<file path="src/rtl/fir_pkg.sv">
// fir_pkg
//   Shared constants and helpers for the streaming FIR filter.
//   - clog2           : ceiling log2, usable in parameter and port declarations
//   - DEF_DATA_W/...  : default sample width, coefficient width and tap count
//   - COEF_RESET      : value every coefficient takes at reset. With it the
//                       filter powers up as a TAPS-sample moving sum.
package fir_pkg;

    localparam int DEF_DATA_W = 8;
    localparam int DEF_COEF_W = 8;
    localparam int DEF_TAPS   = 4;
    localparam int COEF_RESET = 1;

    // Smallest r with 2**r >= value. The loop has a fixed bound so it
    // evaluates at elaboration.
    function automatic int clog2(input int value);
        int r;
        r = 0;
        for (int i = 0; i < 31; i++) begin
            if ((1 << i) < value) begin
                r = i + 1;
            end
        end
        return r;
    endfunction

endpackage

</file>
<file path="src/rtl/fir_adder_tree.sv">
// fir_adder_tree
//   Purely combinational signed sum of TAPS terms. The terms are already
//   sign-extended to ACC_W, and ACC_W is wide enough to hold the full sum.
//   The sum is built as a balanced pairwise tree. The input count is padded
//   with zeros up to the next power of two.
// Ports
//   terms : TAPS signed addends, ACC_W bits each
//   sum   : signed sum, ACC_W bits
module fir_adder_tree
    import fir_pkg::*;
#(
    parameter int TAPS  = DEF_TAPS,
    parameter int ACC_W = 18
) (
    input  logic signed [ACC_W-1:0] terms [TAPS],
    output logic signed [ACC_W-1:0] sum
);

    localparam int LEVELS = clog2(TAPS);
    localparam int PAD    = 1 << LEVELS;

    logic signed [ACC_W-1:0] work [PAD];

    // Each pass folds pairs (2i, 2i+1) into slot i, halving the live width.
    // Writing slot i only after reading 2i and 2i+1 makes in-place
    // reduction safe.
    always_comb begin
        for (int i = 0; i < PAD; i++) begin
            work[i] = '0;
        end
        for (int i = 0; i < TAPS; i++) begin
            work[i] = terms[i];
        end
        for (int w = PAD / 2; w >= 1; w = w / 2) begin
            for (int i = 0; i < w; i++) begin
                work[i] = work[2*i] + work[2*i+1];
            end
        end
        sum = work[0];
    end

endmodule

</file>
<file path="src/rtl/fir_stream.sv">
// fir_stream
//   Parametrised streaming FIR filter. It takes signed DATA_W-bit samples,
//   has TAPS taps with run-time programmable signed coefficients, and sums
//   products at full precision before the final width reduction.
//
//   Handshake: the interface is valid-only with no backpressure. A sample is
//   accepted at every rising edge where i_valid=1. Each result is presented
//   on o_y with o_valid high for exactly one cycle, two edges after its
//   sample was accepted. The downstream block must take it in that cycle.
//   Throughput is one sample per cycle.
//
//   Pipeline:
//     edge N   : sample enters the delay line x[0]
//     edge N+1 : products x[k]*c[k] are registered
//     edge N+2 : the adder-tree sum is width-reduced and registered onto o_y
//
//   Build option: FIR_SAT_EN.
//     Defined   : when OUT_W < ACC_W the sum saturates to the signed OUT_W range.
//     Undefined : the low OUT_W bits are kept (two's-complement wrap).
//
// Ports
//   clk          rising-edge clock
//   rst          asynchronous active-high reset
//   i_valid      i_x holds a sample to accept this cycle
//   i_x          signed sample, DATA_W bits
//   i_clear      synchronous flush of the delay line
//                (applied before a same-cycle sample)
//   i_coef_we    coefficient write strobe
//   i_coef_addr  tap index to write; indices >= TAPS are ignored
//   i_coef       signed coefficient, COEF_W bits
//   o_valid      o_y holds a new result this cycle
//   o_y          signed result, OUT_W bits; holds while o_valid=0
//
// TAPS must be >= 2 and OUT_W must not exceed ACC_W.
module fir_stream
    import fir_pkg::*;
#(
    parameter int DATA_W = DEF_DATA_W,
    parameter int COEF_W = DEF_COEF_W,
    parameter int TAPS   = DEF_TAPS,
    parameter int OUT_W  = DATA_W + COEF_W + clog2(TAPS)
) (
    input  logic                   clk,
    input  logic                   rst,
    input  logic                   i_valid,
    input  logic [DATA_W-1:0]      i_x,
    input  logic                   i_clear,
    input  logic                   i_coef_we,
    input  logic [clog2(TAPS)-1:0] i_coef_addr,
    input  logic [COEF_W-1:0]      i_coef,
    output logic                   o_valid,
    output logic [OUT_W-1:0]       o_y
);

    localparam int PROD_W = DATA_W + COEF_W;
    localparam int ACC_W  = DATA_W + COEF_W + clog2(TAPS);

    // ------------------------------------------------------------------
    // Delay line
    // ------------------------------------------------------------------
    logic signed [DATA_W-1:0] x_q    [TAPS];
    logic signed [DATA_W-1:0] x_base [TAPS];
    logic signed [DATA_W-1:0] x_next [TAPS];

    // A clear is applied first, then any same-cycle sample shifts into the
    // cleared line. Clear with a sample therefore yields {i_x, 0, ..., 0}.
    always_comb begin
        for (int k = 0; k < TAPS; k++) begin
            x_base[k] = i_clear ? '0 : x_q[k];
        end
        for (int k = 0; k < TAPS; k++) begin
            x_next[k] = x_base[k];
        end
        if (i_valid) begin
            x_next[0] = i_x;
            for (int k = 1; k < TAPS; k++) begin
                x_next[k] = x_base[k-1];
            end
        end
    end

    always_ff @(posedge clk or posedge rst) begin
        if (rst) begin
            for (int k = 0; k < TAPS; k++) begin
                x_q[k] <= '0;
            end
        end else begin
            for (int k = 0; k < TAPS; k++) begin
                x_q[k] <= x_next[k];
            end
        end
    end

    // ------------------------------------------------------------------
    // Coefficient bank
    // ------------------------------------------------------------------
    // coef_q is the programmed bank. coef_eff_q lags it by one edge and is
    // the copy that stage 1 multiplies with. Stage 1 for a sample accepted
    // at edge N runs at N+1, so coef_eff_q then holds the bank as it stood
    // before edge N. A write and a sample at the same edge therefore pair
    // the sample with the old coefficient. The next sample sees the new one.
    logic signed [COEF_W-1:0] coef_q     [TAPS];
    logic signed [COEF_W-1:0] coef_eff_q [TAPS];

    // The write decode compares against each tap index, so an address
    // >= TAPS matches no entry and is dropped.
    always_ff @(posedge clk or posedge rst) begin
        if (rst) begin
            for (int k = 0; k < TAPS; k++) begin
                coef_q[k]     <= COEF_W'(COEF_RESET);
                coef_eff_q[k] <= COEF_W'(COEF_RESET);
            end
        end else begin
            for (int k = 0; k < TAPS; k++) begin
                if (i_coef_we && (int'(i_coef_addr) == k)) begin
                    coef_q[k] <= i_coef;
                end
                coef_eff_q[k] <= coef_q[k];
            end
        end
    end

    // ------------------------------------------------------------------
    // Stage 1: products
    // ------------------------------------------------------------------
    // accept_q marks that the delay line took a sample at the last edge.
    // Products are only reloaded then, which keeps them stable otherwise.
    // A clear is not tracked here: products already registered finish
    // their trip through stage 2 unchanged.
    logic                     accept_q;
    logic                     v1_q;
    logic signed [PROD_W-1:0] prod_q [TAPS];

    always_ff @(posedge clk or posedge rst) begin
        if (rst) begin
            accept_q <= 1'b0;
            v1_q     <= 1'b0;
            for (int k = 0; k < TAPS; k++) begin
                prod_q[k] <= '0;
            end
        end else begin
            accept_q <= i_valid;
            v1_q     <= accept_q;
            if (accept_q) begin
                for (int k = 0; k < TAPS; k++) begin
                    prod_q[k] <= PROD_W'(x_q[k]) * PROD_W'(coef_eff_q[k]);
                end
            end
        end
    end

    // ------------------------------------------------------------------
    // Stage 2: sum, width reduction, output register
    // ------------------------------------------------------------------
    logic signed [ACC_W-1:0] terms [TAPS];
    logic signed [ACC_W-1:0] acc;
    logic [OUT_W-1:0]        y_next;
    logic [OUT_W-1:0]        y_q;
    logic                    valid_q;

    always_comb begin
        for (int k = 0; k < TAPS; k++) begin
            terms[k] = ACC_W'(prod_q[k]);
        end
    end

    fir_adder_tree #(
        .TAPS  (TAPS),
        .ACC_W (ACC_W)
    ) u_adder_tree (
        .terms (terms),
        .sum   (acc)
    );

`ifdef FIR_SAT_EN
    // Signed OUT_W limits expressed at ACC_W. ~max equals -max-1, the
    // minimum. When OUT_W == ACC_W neither limit can be crossed, so this
    // reduces to a plain copy.
    localparam logic signed [ACC_W-1:0] Y_MAX =
        ACC_W'((64'sd1 <<< (OUT_W - 1)) - 64'sd1);
    localparam logic signed [ACC_W-1:0] Y_MIN = ~Y_MAX;

    always_comb begin
        if (acc > Y_MAX) begin
            y_next = OUT_W'(Y_MAX);
        end else if (acc < Y_MIN) begin
            y_next = OUT_W'(Y_MIN);
        end else begin
            y_next = acc[OUT_W-1:0];
        end
    end
`else
    always_comb begin
        y_next = acc[OUT_W-1:0];
    end
`endif

    always_ff @(posedge clk or posedge rst) begin
        if (rst) begin
            valid_q <= 1'b0;
            y_q     <= '0;
        end else begin
            valid_q <= v1_q;
            if (v1_q) begin
                y_q <= y_next;
            end
        end
    end

    assign o_valid = valid_q;
    assign o_y     = y_q;

endmodule

</file>
<file path="config.mk">
export PLATFORM = ihp-sg13g2
export DESIGN_NAME = fir_stream
export DESIGN_NICKNAME = d
export VERILOG_FILES = /design/src/rtl/fir_pkg.sv /design/src/rtl/fir_adder_tree.sv /design/src/rtl/fir_stream.sv
export SDC_FILE = /design/constraint.sdc
export NUM_CORES = 1
export LEC_CHECK = 0
export BUFFER_PORTS_ARGS = -buffer_cell sg13g2_buf_2
export CAP_MARGIN = 20
export CORE_ASPECT_RATIO = 0.7
export CORE_MARGIN = 20
export CORE_UTILIZATION = 50
export DETAILED_ROUTE_END_ITERATION = 7
export PLACE_DENSITY_LB_ADDON = 0.15
export SYNTH_ARGS = -nofsm -noshare
export SYNTH_HDL_FRONTEND = slang
export SYNTH_SLANG_ARGS = --single-unit
</file>
<file path="constraint.sdc">
create_clock -name clk -period 3.3 [get_ports clk]
set_clock_uncertainty 0.05 [all_clocks]
set_input_delay 0.165 -clock clk [delete_from_list [all_inputs] [get_ports clk]]
set_output_delay 0.165 -clock clk [all_outputs]
set_load 0.02 [all_outputs]
</file>
==> impl_results.md, run 1 <==
- Ports: 42
- Global route total overflow: 0
- Pins over their fanout limit: 1
- Actual slew at the worst max-slew pin: 0.5952 ns
- Maximum count of clock buffers along a single path: 3
- Metal2 Routed Length: 40,840 um
- Routed wire length: 80,550 um
- Worst endpoint data arrival time: 3.20 ns
- Commonest cells after routing, fill and taps aside: 414 x nand2_1, 398 x xnor2_1, 306 x o21ai_1
- Compound-cell area share of the yosys netlist: 17.96%
- Maximum vdd ir drop: 15.61 mV
- Via count: 21,340
- Yosys warning total: 1
- Largest net degree at the start of global routing: 17
- Wire length on Metal3: 36,840 um
- Post-route DRC: 0
- Number of nets in the final layout: 3,334
- Inserted tap cell count: 0
- Peak per-stage delay on the critical path: 0.26 ns
- Wire length of the first global-routing pass: 129,200 um
- Crit Path Category: reg2reg
- Initial cell density of the core: 51.20%
- Syn_area_per_cell: 12.52 um2
- Number of buffers and inverters on the critical path: 2
- Antenna Diode Count: 0
- Setup repair after global routing missed its margin: yes
- Violations in the final reports: max-fanout violations
- Most common cell after layout, fill and taps aside: nand2_1
- Number of max-cap violations: 0
- Design Power: 13.38 mW
- Max FO, Critical Path: 8
- Post-detailed-placement half-perimeter wirelength: 64,990 um
- Leakage power of the design: 2593 nW
- Max Clk Rate: 0.3261 GHz
- Die Outline Area: 0.1070 mm2
- Metal4 WL: 2826 um
- Capturing element type of the critical path: flop
- Floorplan die width: 382.5 um
- Max-slew violations: 0
- Count of port buffers added during placement: 41
- Via count of the first global-routing pass: 20,860
- Run status: finished with violations
- Last weighted congestion value of the routability-driven placer: 0.4763
- Critical path launch point type: flop
- Drt initial violations: 1,216
- Rel. slew slack: 76.26%
- Gate count of the mapped netlist: 3,279
- Hold Vio Cnt, Final: 0
- Slowest cell on the critical path: o21ai_1
- Post-synth cell types: 42
- Final std cells w/o fill: 3,320
- Critical Path RT: 3.43 ns
- Tightest hold margin: 0.05094 ns
- Most frequent cell on the critical path: a221oi_1
- Endpoints failing setup: 0
- Time the final worst path needs with I/O delays and setup: 3.067 ns
- Power density over the cells: 319.3 mW/mm2
- Clock network latency to the later pin of the worst-skew pair: 0.30 ns
- Number of placed instances with taps included: 3,216
- Final clock period utilization by the worst path: 92.94%
- Clock transition at the registers of the reported paths: 0.02 ns
- Number of antenna violations at the first check in global routing: 0
- Average detailed-routed wire length per instance: 24.26 um
- Num Clock Sinks: 181
- Sequential area share after synthesis: 21.59%
- Simple-gate share of the synthesized area: 26.80%
- Class of the worst hold path: in2reg
- Cell Chain, Critical Path: buf_2 > a22oi_1 > o21ai_1 > xor2_1 > nor3_1 > o21ai_1 > xnor2_1 > xnor2_1 > nor3_1 > a221oi_1 > or3_1 > a21oi_1 > nor3_2 > or2_1 > a221oi_1 > buf_2 > a221oi_1 > a21o_1
- Portion of netlist area occupied by mux cells: 3.447%
- First drt pass iteration count: 5
- Synthesized net count: 3,302
- Synth-to-layout area growth: 2.028%
- H-tree levels: 5
- Xor/xnor share of the synthesized area: 18.45%
- Final core utilization: 52.24%
- Critical hold path startpoint: i_coef_addr[0]
- Share of post-route cells with drive strength above 1: 5.151%
- Std-Cell Rows: 62
- Crit path launch: x_q[25]
- TritonCTS buffer count: 49
- Area of the mapped netlist: 0.04106 mm2
- Number of routed nets with antenna violations: 0
- Avg Vias per Cell: 6.427
- Clock tree from TritonCTS: built
- Die Height: 279.8 um
- Beginning of the worst register-to-register path: x_q[25]
- Core Box Area: 0.08021 mm2
- Root buffer cell: buf_16
- Flip-flop and latch count after synthesis: 181
- Kind of cell adding the most delay to the critical path: compound AO/OA/AOI/OAI gates
- Combinational family with the most area after synthesis: simple AND/OR/NAND/NOR gates
- GRT Util Overall: 9.715%
==> cells in the mapped netlist <==
cell type / n / area (um2)
nand2_1: 415 / 3012
xnor2_1: 398 / 5777
o21ai_1: 306 / 2776
nor2_1: 264 / 1916
a21oi_1: 214 / 1941
buf_1: 186 / 1350
dfrbpq_1: 181 / 8867
xor2_1: 124 / 1800
inv_1: 110 / 598.8
nand2b_1: 100 / 907.2
and2_1: 94 / 852.8
a22oi_1: 78 / 846.2
mux2_1: 78 / 1415
or2_1: 76 / 689.5
buf_2: 75 / 680.4
nand3_1: 75 / 680.4
a221oi_1: 69 / 1002
nor3_1: 62 / 562.5
a21o_1: 58 / 736.6
nor2b_1: 51 / 462.7
buf_8: 48 / 1132
nand4_1: 45 / 489.9
buf_4: 36 / 522.5
and3_1: 21 / 266.7
or3_1: 21 / 266.7
nand2_2: 19 / 206.8
nor4_1: 14 / 152.4
nand3b_1: 13 / 165.1
buf_16: 11 / 499.0
and4_1: 8 / 116.1
a21oi_2: 4 / 58.06
inv_2: 4 / 29.03
nor2_2: 4 / 43.55
or2_2: 4 / 43.55
or4_1: 4 / 58.06
nor2b_2: 2 / 25.40
nor4_2: 2 / 43.55
a21o_2: 1 / 14.52
and3_2: 1 / 12.70
inv_4: 1 / 10.89
nand2b_2: 1 / 14.52
nor3_2: 1 / 16.33
==> cell families after synthesis <==
group | count (synthesis)
buffers and inverters | 471
XOR/XNOR | 522
multiplexers | 78
AO/OA/AOI/OAI | 730
flip-flops | 181
AND/OR/NAND/NOR | 1297
==> flip-flops by register name, indices dropped and copies added (netlist names) <==
signal,cells
coef_q,32
accept_q,1
prod_q,64
o_valid,1
o_y,18
coef_eff_q,32
v1_q,1
x_q,32
==> final timing paths <==
| check | end | slack (ns) | cells after the start |
|---|---|---|---|
| setup / recovery | prod_q[63] | 0.23 | 18 |
| min in group asynchronous | prod_q[38] | 0.11 | 2 |
| setup reg to reg | prod_q[63] | 0.23 | 18 |
| hold / removal | coef_q[16] | 0.05 | 3 |
| hold reg to reg | coef_eff_q[22] | 0.15 | 0 |
| max in group asynchronous | coef_eff_q[4] | 2.14 | 6 |
==> worst register-to-register path, delay by kind of cell (launching register included) <==
family,cells,stage delay (ns)
AO/OA/AOI/OAI,8,1.08
XOR/XNOR,3,0.47
buffers and inverters,2,0.30
flip-flops,1,0.25
AND/OR/NAND/NOR,5,0.78
==> timing repair <==
item                                   in CTS  in global routing
setup endpoints to repair                   0                 13
hold buffers                               10                  0
endpoints found under the hold margin      10                  0
resized for setup                           0                 14
setup buffers                               0                 34
==> final cells by class <==
| cell class | instances | area [um2] |
|---|---|---|
| clock buffer | 49 | 2223 |
| clock inverter | 11 | 59.88 |
| fill | 4770 | 38310 |
| inverter | 115 | 642.3 |
| multi-input combinational | 2627 | 27410 |
| sequential | 181 | 8867 |
| timing repair buffer | 337 | 2694 |
==> metrics by stage <==
step,area (um2),TNS (ns),setup WS (ns)
finish,41900,0,0.2331
global route,41900,-0.1019,-0.05687
CTS,41580,0,0.1390
detailed placement,39130,0,0.1332
global placement,39130,0,0.3209
floorplan,41070,0,0.6809
==> layer usage <==
metal	vias to the layer above	global-route usage (%)	part of all wire [%]
Metal5	-	0	0.062
Metal4	7	0.2083	3.5
Metal3	538	16.13	46
Metal1	11060	-	-
Metal2	9735	23.30	51
==> power by group <==
part,total (mW),switching (mW),internal (mW)
sequential,4.09,0.393,3.70
combinational,6.25,3.54,2.71
clock,3.04,0.877,2.16
total,13.4,4.81,8.57
No activity file was read; power rests on OpenSTA's default activity.
==> run 2, diff against run 1 <==
BUFFER_PORTS_ARGS = -buffer_cell sg13g2_buf_1   (was -buffer_cell sg13g2_buf_2)
clock period = 2.9 ns   (was 3.3 ns; I/O delays follow)
==> run 2 against run 1 <==
The flow still finishes with violations (max-fanout violations). Worst hold slack better by 0.0012 ns. Maximum frequency increased by 6.0%. Register-to-register slack worse by 0.23 ns. Critical path depth is 1 higher. Global-route usage is 0.20 points higher. Worst setup slack got worse by 0.23 ns. Final cell count grew 11%. First-iteration DRC count is 4.9% higher. Core utilization increased by 4.3 points. Routed wire length rose by 6.0%. Cell area rose by 8.3%. Via count increased by 7.2%. Critical path type unchanged.
==> impl_results.md, run 2 (same netlist as run 1, synthesis figures left out) <==
- Number of routed nets with antenna violations: 0 (unchanged)
- Final std cells w/o fill: 3,673 (+11%)
- Via count: 22,880 (+7.2%)
- Slowest cell on the critical path: a221oi_1
- Ports: 42 (unchanged)
- Number of max-cap violations: 0 (unchanged)
- Worst hold path stage count: 2 (-1)
- Design Power: 15.82 mW (+18%)
- Synth-to-layout area growth: 10.45%
- Share of post-route cells with drive strength above 1: 8.984% (+3.8 points)
- Number of placed instances with taps included: 3,407 (+5.9%)
- Pins over their fanout limit: 1 (unchanged)
- Clock network latency to the later pin of the worst-skew pair: 0.29 ns (about the same)
- Metal2 Routed Length: 43,980 um (+7.7%)
- Number of buffers and inverters on the critical path: 3 (+1)
- Maximum count of clock buffers along a single path: 3 (unchanged)
- Antenna Diode Count: 0 (unchanged)
- Peak per-stage delay on the critical path: 0.24 ns (-0.02 ns)
- H-tree levels: 5 (unchanged)
- Via count of the first global-routing pass: 21,660 (+3.9%)
- Wire length of the first global-routing pass: 132,300 um (+2.4%)
- Critical path launch point type: flop
- Max FO, Critical Path: 8 (unchanged)
- Run status: finished with violations
- Maximum vdd ir drop: 27.43 mV (+76%)
- Most common cell after layout, fill and taps aside: buf_1
- Routed wire length: 85,410 um (+6.0%)
- Largest net degree at the start of global routing: 17 (unchanged)
- Count of port buffers added during placement: 41 (unchanged)
- Beginning of the worst register-to-register path: x_q[10]
- Aggregate negative setup slack: 0 ns (unchanged)
- Most frequent cell on the critical path: o21ai_1
- Worst endpoint data arrival time: 3.02 ns (-0.18 ns)
- Commonest cells after routing, fill and taps aside: 549 x buf_1, 401 x nand2_1, 398 x xnor2_1
- Violations in the final reports: max-fanout violations
- Final core utilization: 56.55% (+4.3 points)
- Post-route DRC: 0 (unchanged)
- Average detailed-routed wire length per instance: 23.25 um (-4.2%)
- TritonCTS buffer count: 49 (unchanged)
- Setup repair after global routing missed its margin: yes
- Drt initial violations: 1,276 (+4.9%)
- Leakage power of the design: 2434 nW (-6.2%)
- Worst setup slack before clock tree synthesis: -0.07441 ns (-0.2076 ns)
- Number of cells on the worst reg-to-reg path: 19 (+1)
- Class of the worst hold path: in2reg
- Register with the highest flop count: prod_q
- Post-detailed-placement half-perimeter wirelength: 67,390 um (+3.7%)
- Number of nets in the final layout: 3,687 (+11%)
- Cell Chain, Critical Path: buf_8 > a22oi_1 > o21ai_1 > xor2_1 > a21oi_1 > o21ai_1 > and3_2 > o21ai_1 > a221oi_1 > buf_1 > nand3b_1 > and4_1 > o21ai_1 > nand4_1 > buf_2 > a221oi_1 > o21ai_1 > nand3_1 > mux2_1
- Inserted tap cell count: 0 (unchanged)
- Hold Vio Cnt, Final: 0 (unchanged)
- Final clock period utilization by the worst path: 99.78% (+6.8 points)
- Floorplan die width: 382.5 um (unchanged)
- Fin worst setup slack: 0.006247 ns (-0.2269 ns)
- Layout filler cell count: 4,584 (-3.9%)
- Max Clk Rate: 0.3456 GHz (+6.0%)
- Num Clock Sinks: 181 (unchanged)
- Number of flip-flops in the largest register: 64 (unchanged)
- Metal4 WL: 3930 um (+39%)
- Rel. slew slack: 78.73% (+2.5 points)
- Critical Path RT: 3.03 ns (-0.40 ns)
- Clock transition at the registers of the reported paths: 0.02 ns (about the same)
- Initial cell density of the core: 51.20% (unchanged)
- Number of antenna violations at the first check in global routing: 0 (unchanged)
- Critical path depth in cells: 19 (+1)
- Wire length on Metal3: 37,490 um (+1.8%)
- Time the final worst path needs with I/O delays and setup: 2.894 ns (-0.1731 ns)
- Power density over the cells: 348.7 mW/mm2 (+9.2%)
- Clock tree from TritonCTS: built
- Core Box Area: 0.08021 mm2 (unchanged)
- Endpoints failing setup: 0 (unchanged)
- Root buffer cell: buf_16
- Crit Path Category: reg2reg
- Capturing element type of the critical path: flop
- GRT Util Overall: 9.917% (+0.20 points)
- Crit path launch: x_q[10]
- Std-Cell Rows: 62 (unchanged)
- Global route total overflow: 0 (unchanged)
- Kind of cell adding the most delay to the critical path: compound AO/OA/AOI/OAI gates
- Die Height: 279.8 um (unchanged)
- Actual slew at the worst max-slew pin: 0.5333 ns (-0.06192 ns)
- Critical hold path startpoint: i_coef[0]
- First drt pass iteration count: 5 (unchanged)
- Avg Vias per Cell: 6.229 (-3.1%)
- Max-slew violations: 0 (unchanged)
- Die Outline Area: 0.1070 mm2 (unchanged)
- Last weighted congestion value of the routability-driven placer: 0.4771 (+0.17%)
-- run 2: cell count changes in the layout (fill, tap and decap cells not counted), sizes merged --
cell / change
buf: +351
dlygate4sd3: +2
-- run 2: layout make-up --
cell class | instances | area (um2) | area share [%]
Clock buffer | 49 | 2223 | 4.900
Clock inverter | 11 | 59.88 | 0.1320
Inverter | 115 | 644.1 | 1.420
Multi-Input combinational cell | 2627 | 27640 | 60.94
Sequential cell | 181 | 8960 | 19.75
Timing Repair Buffer | 690 | 5828 | 12.85
-- run 2: final timing paths --
path / slack (ns) / end
max: 0.006 / prod_q[31]
min: 0.05 / coef_q[16]
max reg2reg: 0.006 / prod_q[31]
min reg2reg: 0.16 / coef_eff_q[22]
max in group asynchronous: 1.77 / coef_eff_q[7]
min in group asynchronous: 0.11 / coef_eff_q[29]
-- run 2: what timing repair did --
action / 4_1_cts / 5_1_grt
pin swaps: 17 / 207
endpoints found under the setup margin: 8 / 28
setup buffers: 27 / 174
hold endpoints to repair: 10 / 0
resized for setup: 11 / 183
hold buffers: 12 / 0
-- run 2: report_power, final --
part	switching (mW)	internal (mW)
clock network	0.974	2.46
registers	0.454	4.23
logic	4.26	3.44
total	5.68	10.1
-- run 2: per-layer routing --
layer	global-route usage (%)	share of wire, %	vias up
Metal1	-	-	11770
Metal5	0	0.018	-
Metal4	0.2523	4.6	4
Metal3	16.09	44	687
Metal2	24.22	51	10420
-- run 2: worst reg2reg max path, stage delays in order (launching register included) --
cell	delay [ns]
dfrbpq_2	0.23
buf_8	0.11
a22oi_1	0.07
o21ai_1	0.20
xor2_1	0.20
a21oi_1	0.06
o21ai_1	0.18
and3_2	0.22
o21ai_1	0.08
a221oi_1	0.24
buf_1	0.13
nand3b_1	0.12
and4_1	0.12
o21ai_1	0.12
nand4_1	0.13
buf_2	0.11
a221oi_1	0.16
o21ai_1	0.09
nand3_1	0.06
mux2_1	0.10
-- run 2: metrics by stage --
| step | hold WS [ns] | instance area (um2) |
|---|---|---|
| floorplan | 0.1272 | 41070 |
| global placement | 0.1479 | 40680 |
| detailed placement | 0.1481 | 40680 |
| CTS | 0.004284 | 43410 |
| global route | 0.01952 | 45360 |
| finish | 0.05215 | 45360 |
==> run 3, diff against run 2 <==
ABC_AREA = 1   (was default)
==> run 3 against run 2 <==
The flow still finishes with violations (max-fanout violations). Maximum frequency is 7.3% higher. Synthesized area is 17% lower. Global-route usage is 0.60 points lower. Final cell count is 19% lower. Critical path depth stayed put. Critical path type unchanged. Critical endpoint is now prod_q[29]. Highest routed layer unchanged.
==> impl_results.md, run 3 <==
- Via count of the first global-routing pass: 17,210 (-21%)
- Violations in the final reports: max-fanout violations
- Grt Metal3 use: 18.55% (+2.5 points)
- Leakage power of the design: 2014 nW (-17%)
- Yosys top cell by area: dfrbpq_1
- Yosys top cell area share: 26.09% (+4.5 points)
- Actual slew at the worst max-slew pin: 0.3308 ns (-0.2024 ns)
- Design Power: 12.55 mW (-21%)
- Capturing element type of the critical path: flop
- Inserted tap cell count: 0 (unchanged)
- Die Outline Area: 0.09076 mm2 (-15%)
- Rel. slew slack: 86.81% (+8.1 points)
- Metal2 track demand over resource: 18.57% (-5.6 points)
- Final core utilization: 55.77% (-0.78 points)
- Root buffer cell: buf_16
- Number of max-cap violations: 0 (unchanged)
- Peak per-stage delay on the critical path: 0.25 ns (about the same)
- Critical path launch point type: flop
- GRT Util Overall: 9.320% (-0.60 points)
- Count of port buffers added during placement: 41 (unchanged)
- Cell Chain, Critical Path: buf_2 > nand2_1 > xnor2_1 > xnor2_1 > xnor2_1 > xor2_1 > xor2_1 > xor2_1 > xor2_1 > nor2b_1 > a21o_1 > xor2_1 > nand2_2 > nand2_2 > nand2_2 > nand2_2 > xnor2_1 > buf_2 > a21oi_2
- Pins over their fanout limit: 1 (unchanged)
- Maximum vdd ir drop: 14.89 mV (-46%)
- Layout filler cell count: 3,808 (-17%)
- Flip-flop and latch area: 0.008952 mm2 (about the same)
- Class of the worst hold path: in2async
- Leading post-synthesis cells by cell area: dfrbpq_1 26%, xnor2_1 15%, nand2_1 11%, xor2_1 7.0%, nor2_1 5.6%
- Clock network latency to the later pin of the worst-skew pair: 0.31 ns (+0.02 ns)
- Synth-to-layout area growth: 8.046%
- Max FO, Critical Path: 6 (-2)
- Kind of cell adding the most delay to the critical path: XOR/XNOR gates
- Antenna Diode Count: 0 (unchanged)
- Clock transition at the registers of the reported paths: 0.02 ns (about the same)
- Syn_area_per_cell: 12.28 um2 (-1.9%)
- Most frequent cell on the critical path: xor2_1
- Gr busiest metal: Metal2
- Slowest cell on the critical path: dfrbpq_1
- Most common cell after layout, fill and taps aside: nand2_1
- Crit Path Category: reg2reg
- Library cell with the highest instance count after synthesis: nand2_1
- First drt pass iteration count: 4 (-1)
- Num Clock Sinks: 181 (unchanged)
- Number of routed nets with antenna violations: 0 (unchanged)
- Floorplan die width: 351.6 um (-8.1%)
- Post-synth cell types: 33 (-21%)
- Average detailed-routed wire length per instance: 22.06 um (-5.1%)
- TritonCTS buffer count: 49 (unchanged)
- Drt initial violations: 613 (-52%)
- Run status: finished with violations
- Final clock period utilization by the worst path: 92.97% (-6.8 points)
- Clock tree from TritonCTS: built
- Via count: 16,880 (-26%)
- Gate count of the mapped netlist: 2,767 (-16%)
- Sequential area share after synthesis: 26.09% (+4.5 points)
- Metal2 Routed Length: 29,490 um (-33%)
- Critical Path RT: 3.02 ns (about the same)
- Number of antenna violations at the first check in global routing: 0 (unchanged)
- Hold Vio Cnt, Final: 0 (unchanged)
- Number of flip-flops in the largest register: 64 (unchanged)
- Time the final worst path needs with I/O delays and setup: 2.696 ns (-0.1977 ns)
- Metal4 routing resource usage after global routing: 0.03769% (-0.21 points)
- Yosys warning total: 1 (unchanged)
- H-tree levels: 5 (unchanged)
- Compound-cell area share of the yosys netlist: 10.71% (-7.3 points)
- Wire length of the first global-routing pass: 101,700 um (-23%)
- Core Box Area: 0.06584 mm2 (-18%)
- Last weighted congestion value of the routability-driven placer: 0.4921 (+3.1%)
- Simple-gate share of the synthesized area: 31.29% (+4.5 points)
- Flip-flop and latch count after synthesis: 181 (unchanged)
- Maximum count of clock buffers along a single path: 3 (unchanged)
- Metal4 WL: 1092 um (-72%)
- Number of buffers and inverters on the critical path: 2 (-1)
- Worst endpoint data arrival time: 2.82 ns (-0.20 ns)
- Wire length on Metal3: 34,620 um (-7.6%)
- Post-detailed-placement half-perimeter wirelength: 54,110 um (-20%)
- Multi-input logic area: 0.02171 mm2 (-21%)
- Primary flip-flop cell chosen by synthesis mapping: dfrbpq_1
- Max Clk Rate: 0.3709 GHz (+7.3%)
- Global route total overflow: 0 (unchanged)
- Die Height: 258.1 um (-7.7%)
- Number of nets in the final layout: 2,972 (-19%)
- Register with the highest flop count: prod_q
- Share of post-route cells with drive strength above 1: 10.51% (+1.5 points)
- Portion of netlist area occupied by mux cells: 0% (-3.4 points)
- Post-route DRC: 0 (unchanged)
- Initial cell density of the core: 51.61% (+0.42 points)
- Ports: 42 (unchanged)
- Endpoints failing setup: 0 (unchanged)
- Area of the mapped netlist: 0.03398 mm2 (-17%)
- Largest net degree at the start of global routing: 17 (unchanged)
- Commonest cells after routing, fill and taps aside: 524 x nand2_1, 341 x xnor2_1, 268 x inv_1
- Xor/xnor share of the synthesized area: 21.57% (+3.1 points)
- Power density over the cells: 341.8 mW/mm2 (-2.0%)
- Setup repair after global routing missed its margin: yes
- Std-Cell Rows: 56 (-9.7%)
- Combinational family with the most area after synthesis: simple AND/OR/NAND/NOR gates
- Avg Vias per Cell: 5.707 (-8.4%)
- Synthesized net count: 2,790 (-16%)
- Routed wire length: 65,250 um (-24%)
- Top cells by instance count after synthesis: 537 x nand2_1, 341 x xnor2_1, 264 x nor2_1
- Max-slew violations: 0 (unchanged)
run 3: cell count changes after synthesis, moves of 69 or more:
cell      before  now
inv_1        110  259
nand3_1       75  160
a221oi_1      69    0
nand2_2       19  108
nand2_1      415  537
mux2_1        78    0
buf_1        186   42
o21ai_1      306  133
run 3: worst register-to-register path, stage delays in order (launching register included):
cell and delay (ns):
dfrbpq_1 0.25, buf_2 0.14, nand2_1 0.08, xnor2_1 0.12, xnor2_1 0.13, xnor2_1 0.16, xor2_1 0.18, xor2_1 0.17
xor2_1 0.16, xor2_1 0.16, nor2b_1 0.12, a21o_1 0.09, xor2_1 0.16, nand2_2 0.09, nand2_2 0.05, nand2_2 0.05
nand2_2 0.04, xnor2_1 0.16, buf_2 0.13, a21oi_2 0.05
run 3: layout make-up:
type                    count  share of cell area, %
multi-input cells        2180                  59.12
flip-flops and latches    181                  24.38
clock buffers              49                  6.053
repair buffers            252                  5.722
inverters                 285                  4.556
clock inverters            11                 0.1631
run 3: report_power, final:
group | internal (mW) | switching [mW]
sequential | 4.08 | 0.321
combinational | 1.98 | 2.74
clock | 2.46 | 0.973
total | 8.52 | 4.03
run 3: path summary, 6_finish.rpt:
kind / from / to / slack (ns) / cells after the start
max in group asynchronous: rst / x_q[17] / 1.84 / 6
worst min register to register: coef_q[16] / coef_eff_q[16] / 0.15 / 0
worst min-delay path: rst / o_y[12] / 0.05 / 2
min in group clk: i_valid / accept_q / 0.07 / 1
worst max register to register: x_q[11] / prod_q[29] / 0.20 / 19
worst max-delay path: x_q[11] / prod_q[29] / 0.20 / 19
run 3: logic make-up after synthesis:
| logic type | Yosys count |
|---|---|
| AOI/OAI and AO/OA | 374 |
| xor gates and xnor gates | 505 |
| DFF | 181 |
| and+or+nand+nor | 1301 |
| buffers and inverters | 406 |
run 3: metrics by stage:
step | setup WS, ns | cell area, um2 | setup TNS (ns) | instances | hold WS [ns]
after CTS | 0.02173 | 35970 | 0 | 2897 | 0.001003
after global placement | 0.1478 | 33440 | 0 | 2822 | 0.1466
after floorplan | 0.5536 | 33990 | 0 | 2767 | 0.1272
final | 0.2039 | 36720 | 0 | 2958 | 0.04511
after detailed placement | 0.08530 | 33440 | 0 | 2822 | 0.1465
after global routing | -0.03756 | 36720 | -0.08213 | 2958 | 0.02012
run 3: layer usage:
metal / share of wire (%) / up-vias
Metal1: - / 9127
Metal2: 45 / 7526
Metal3: 53 / 219
Metal4: 1.7 / 8
Metal5: 0.057 / -
run 3: repair_timing:
item,in CTS,in global routing
hold buffers,15,0
endpoints found under the setup margin,0,22
endpoints found under the hold margin,16,0
gates resized for setup,0,96
setup buffers,0,61
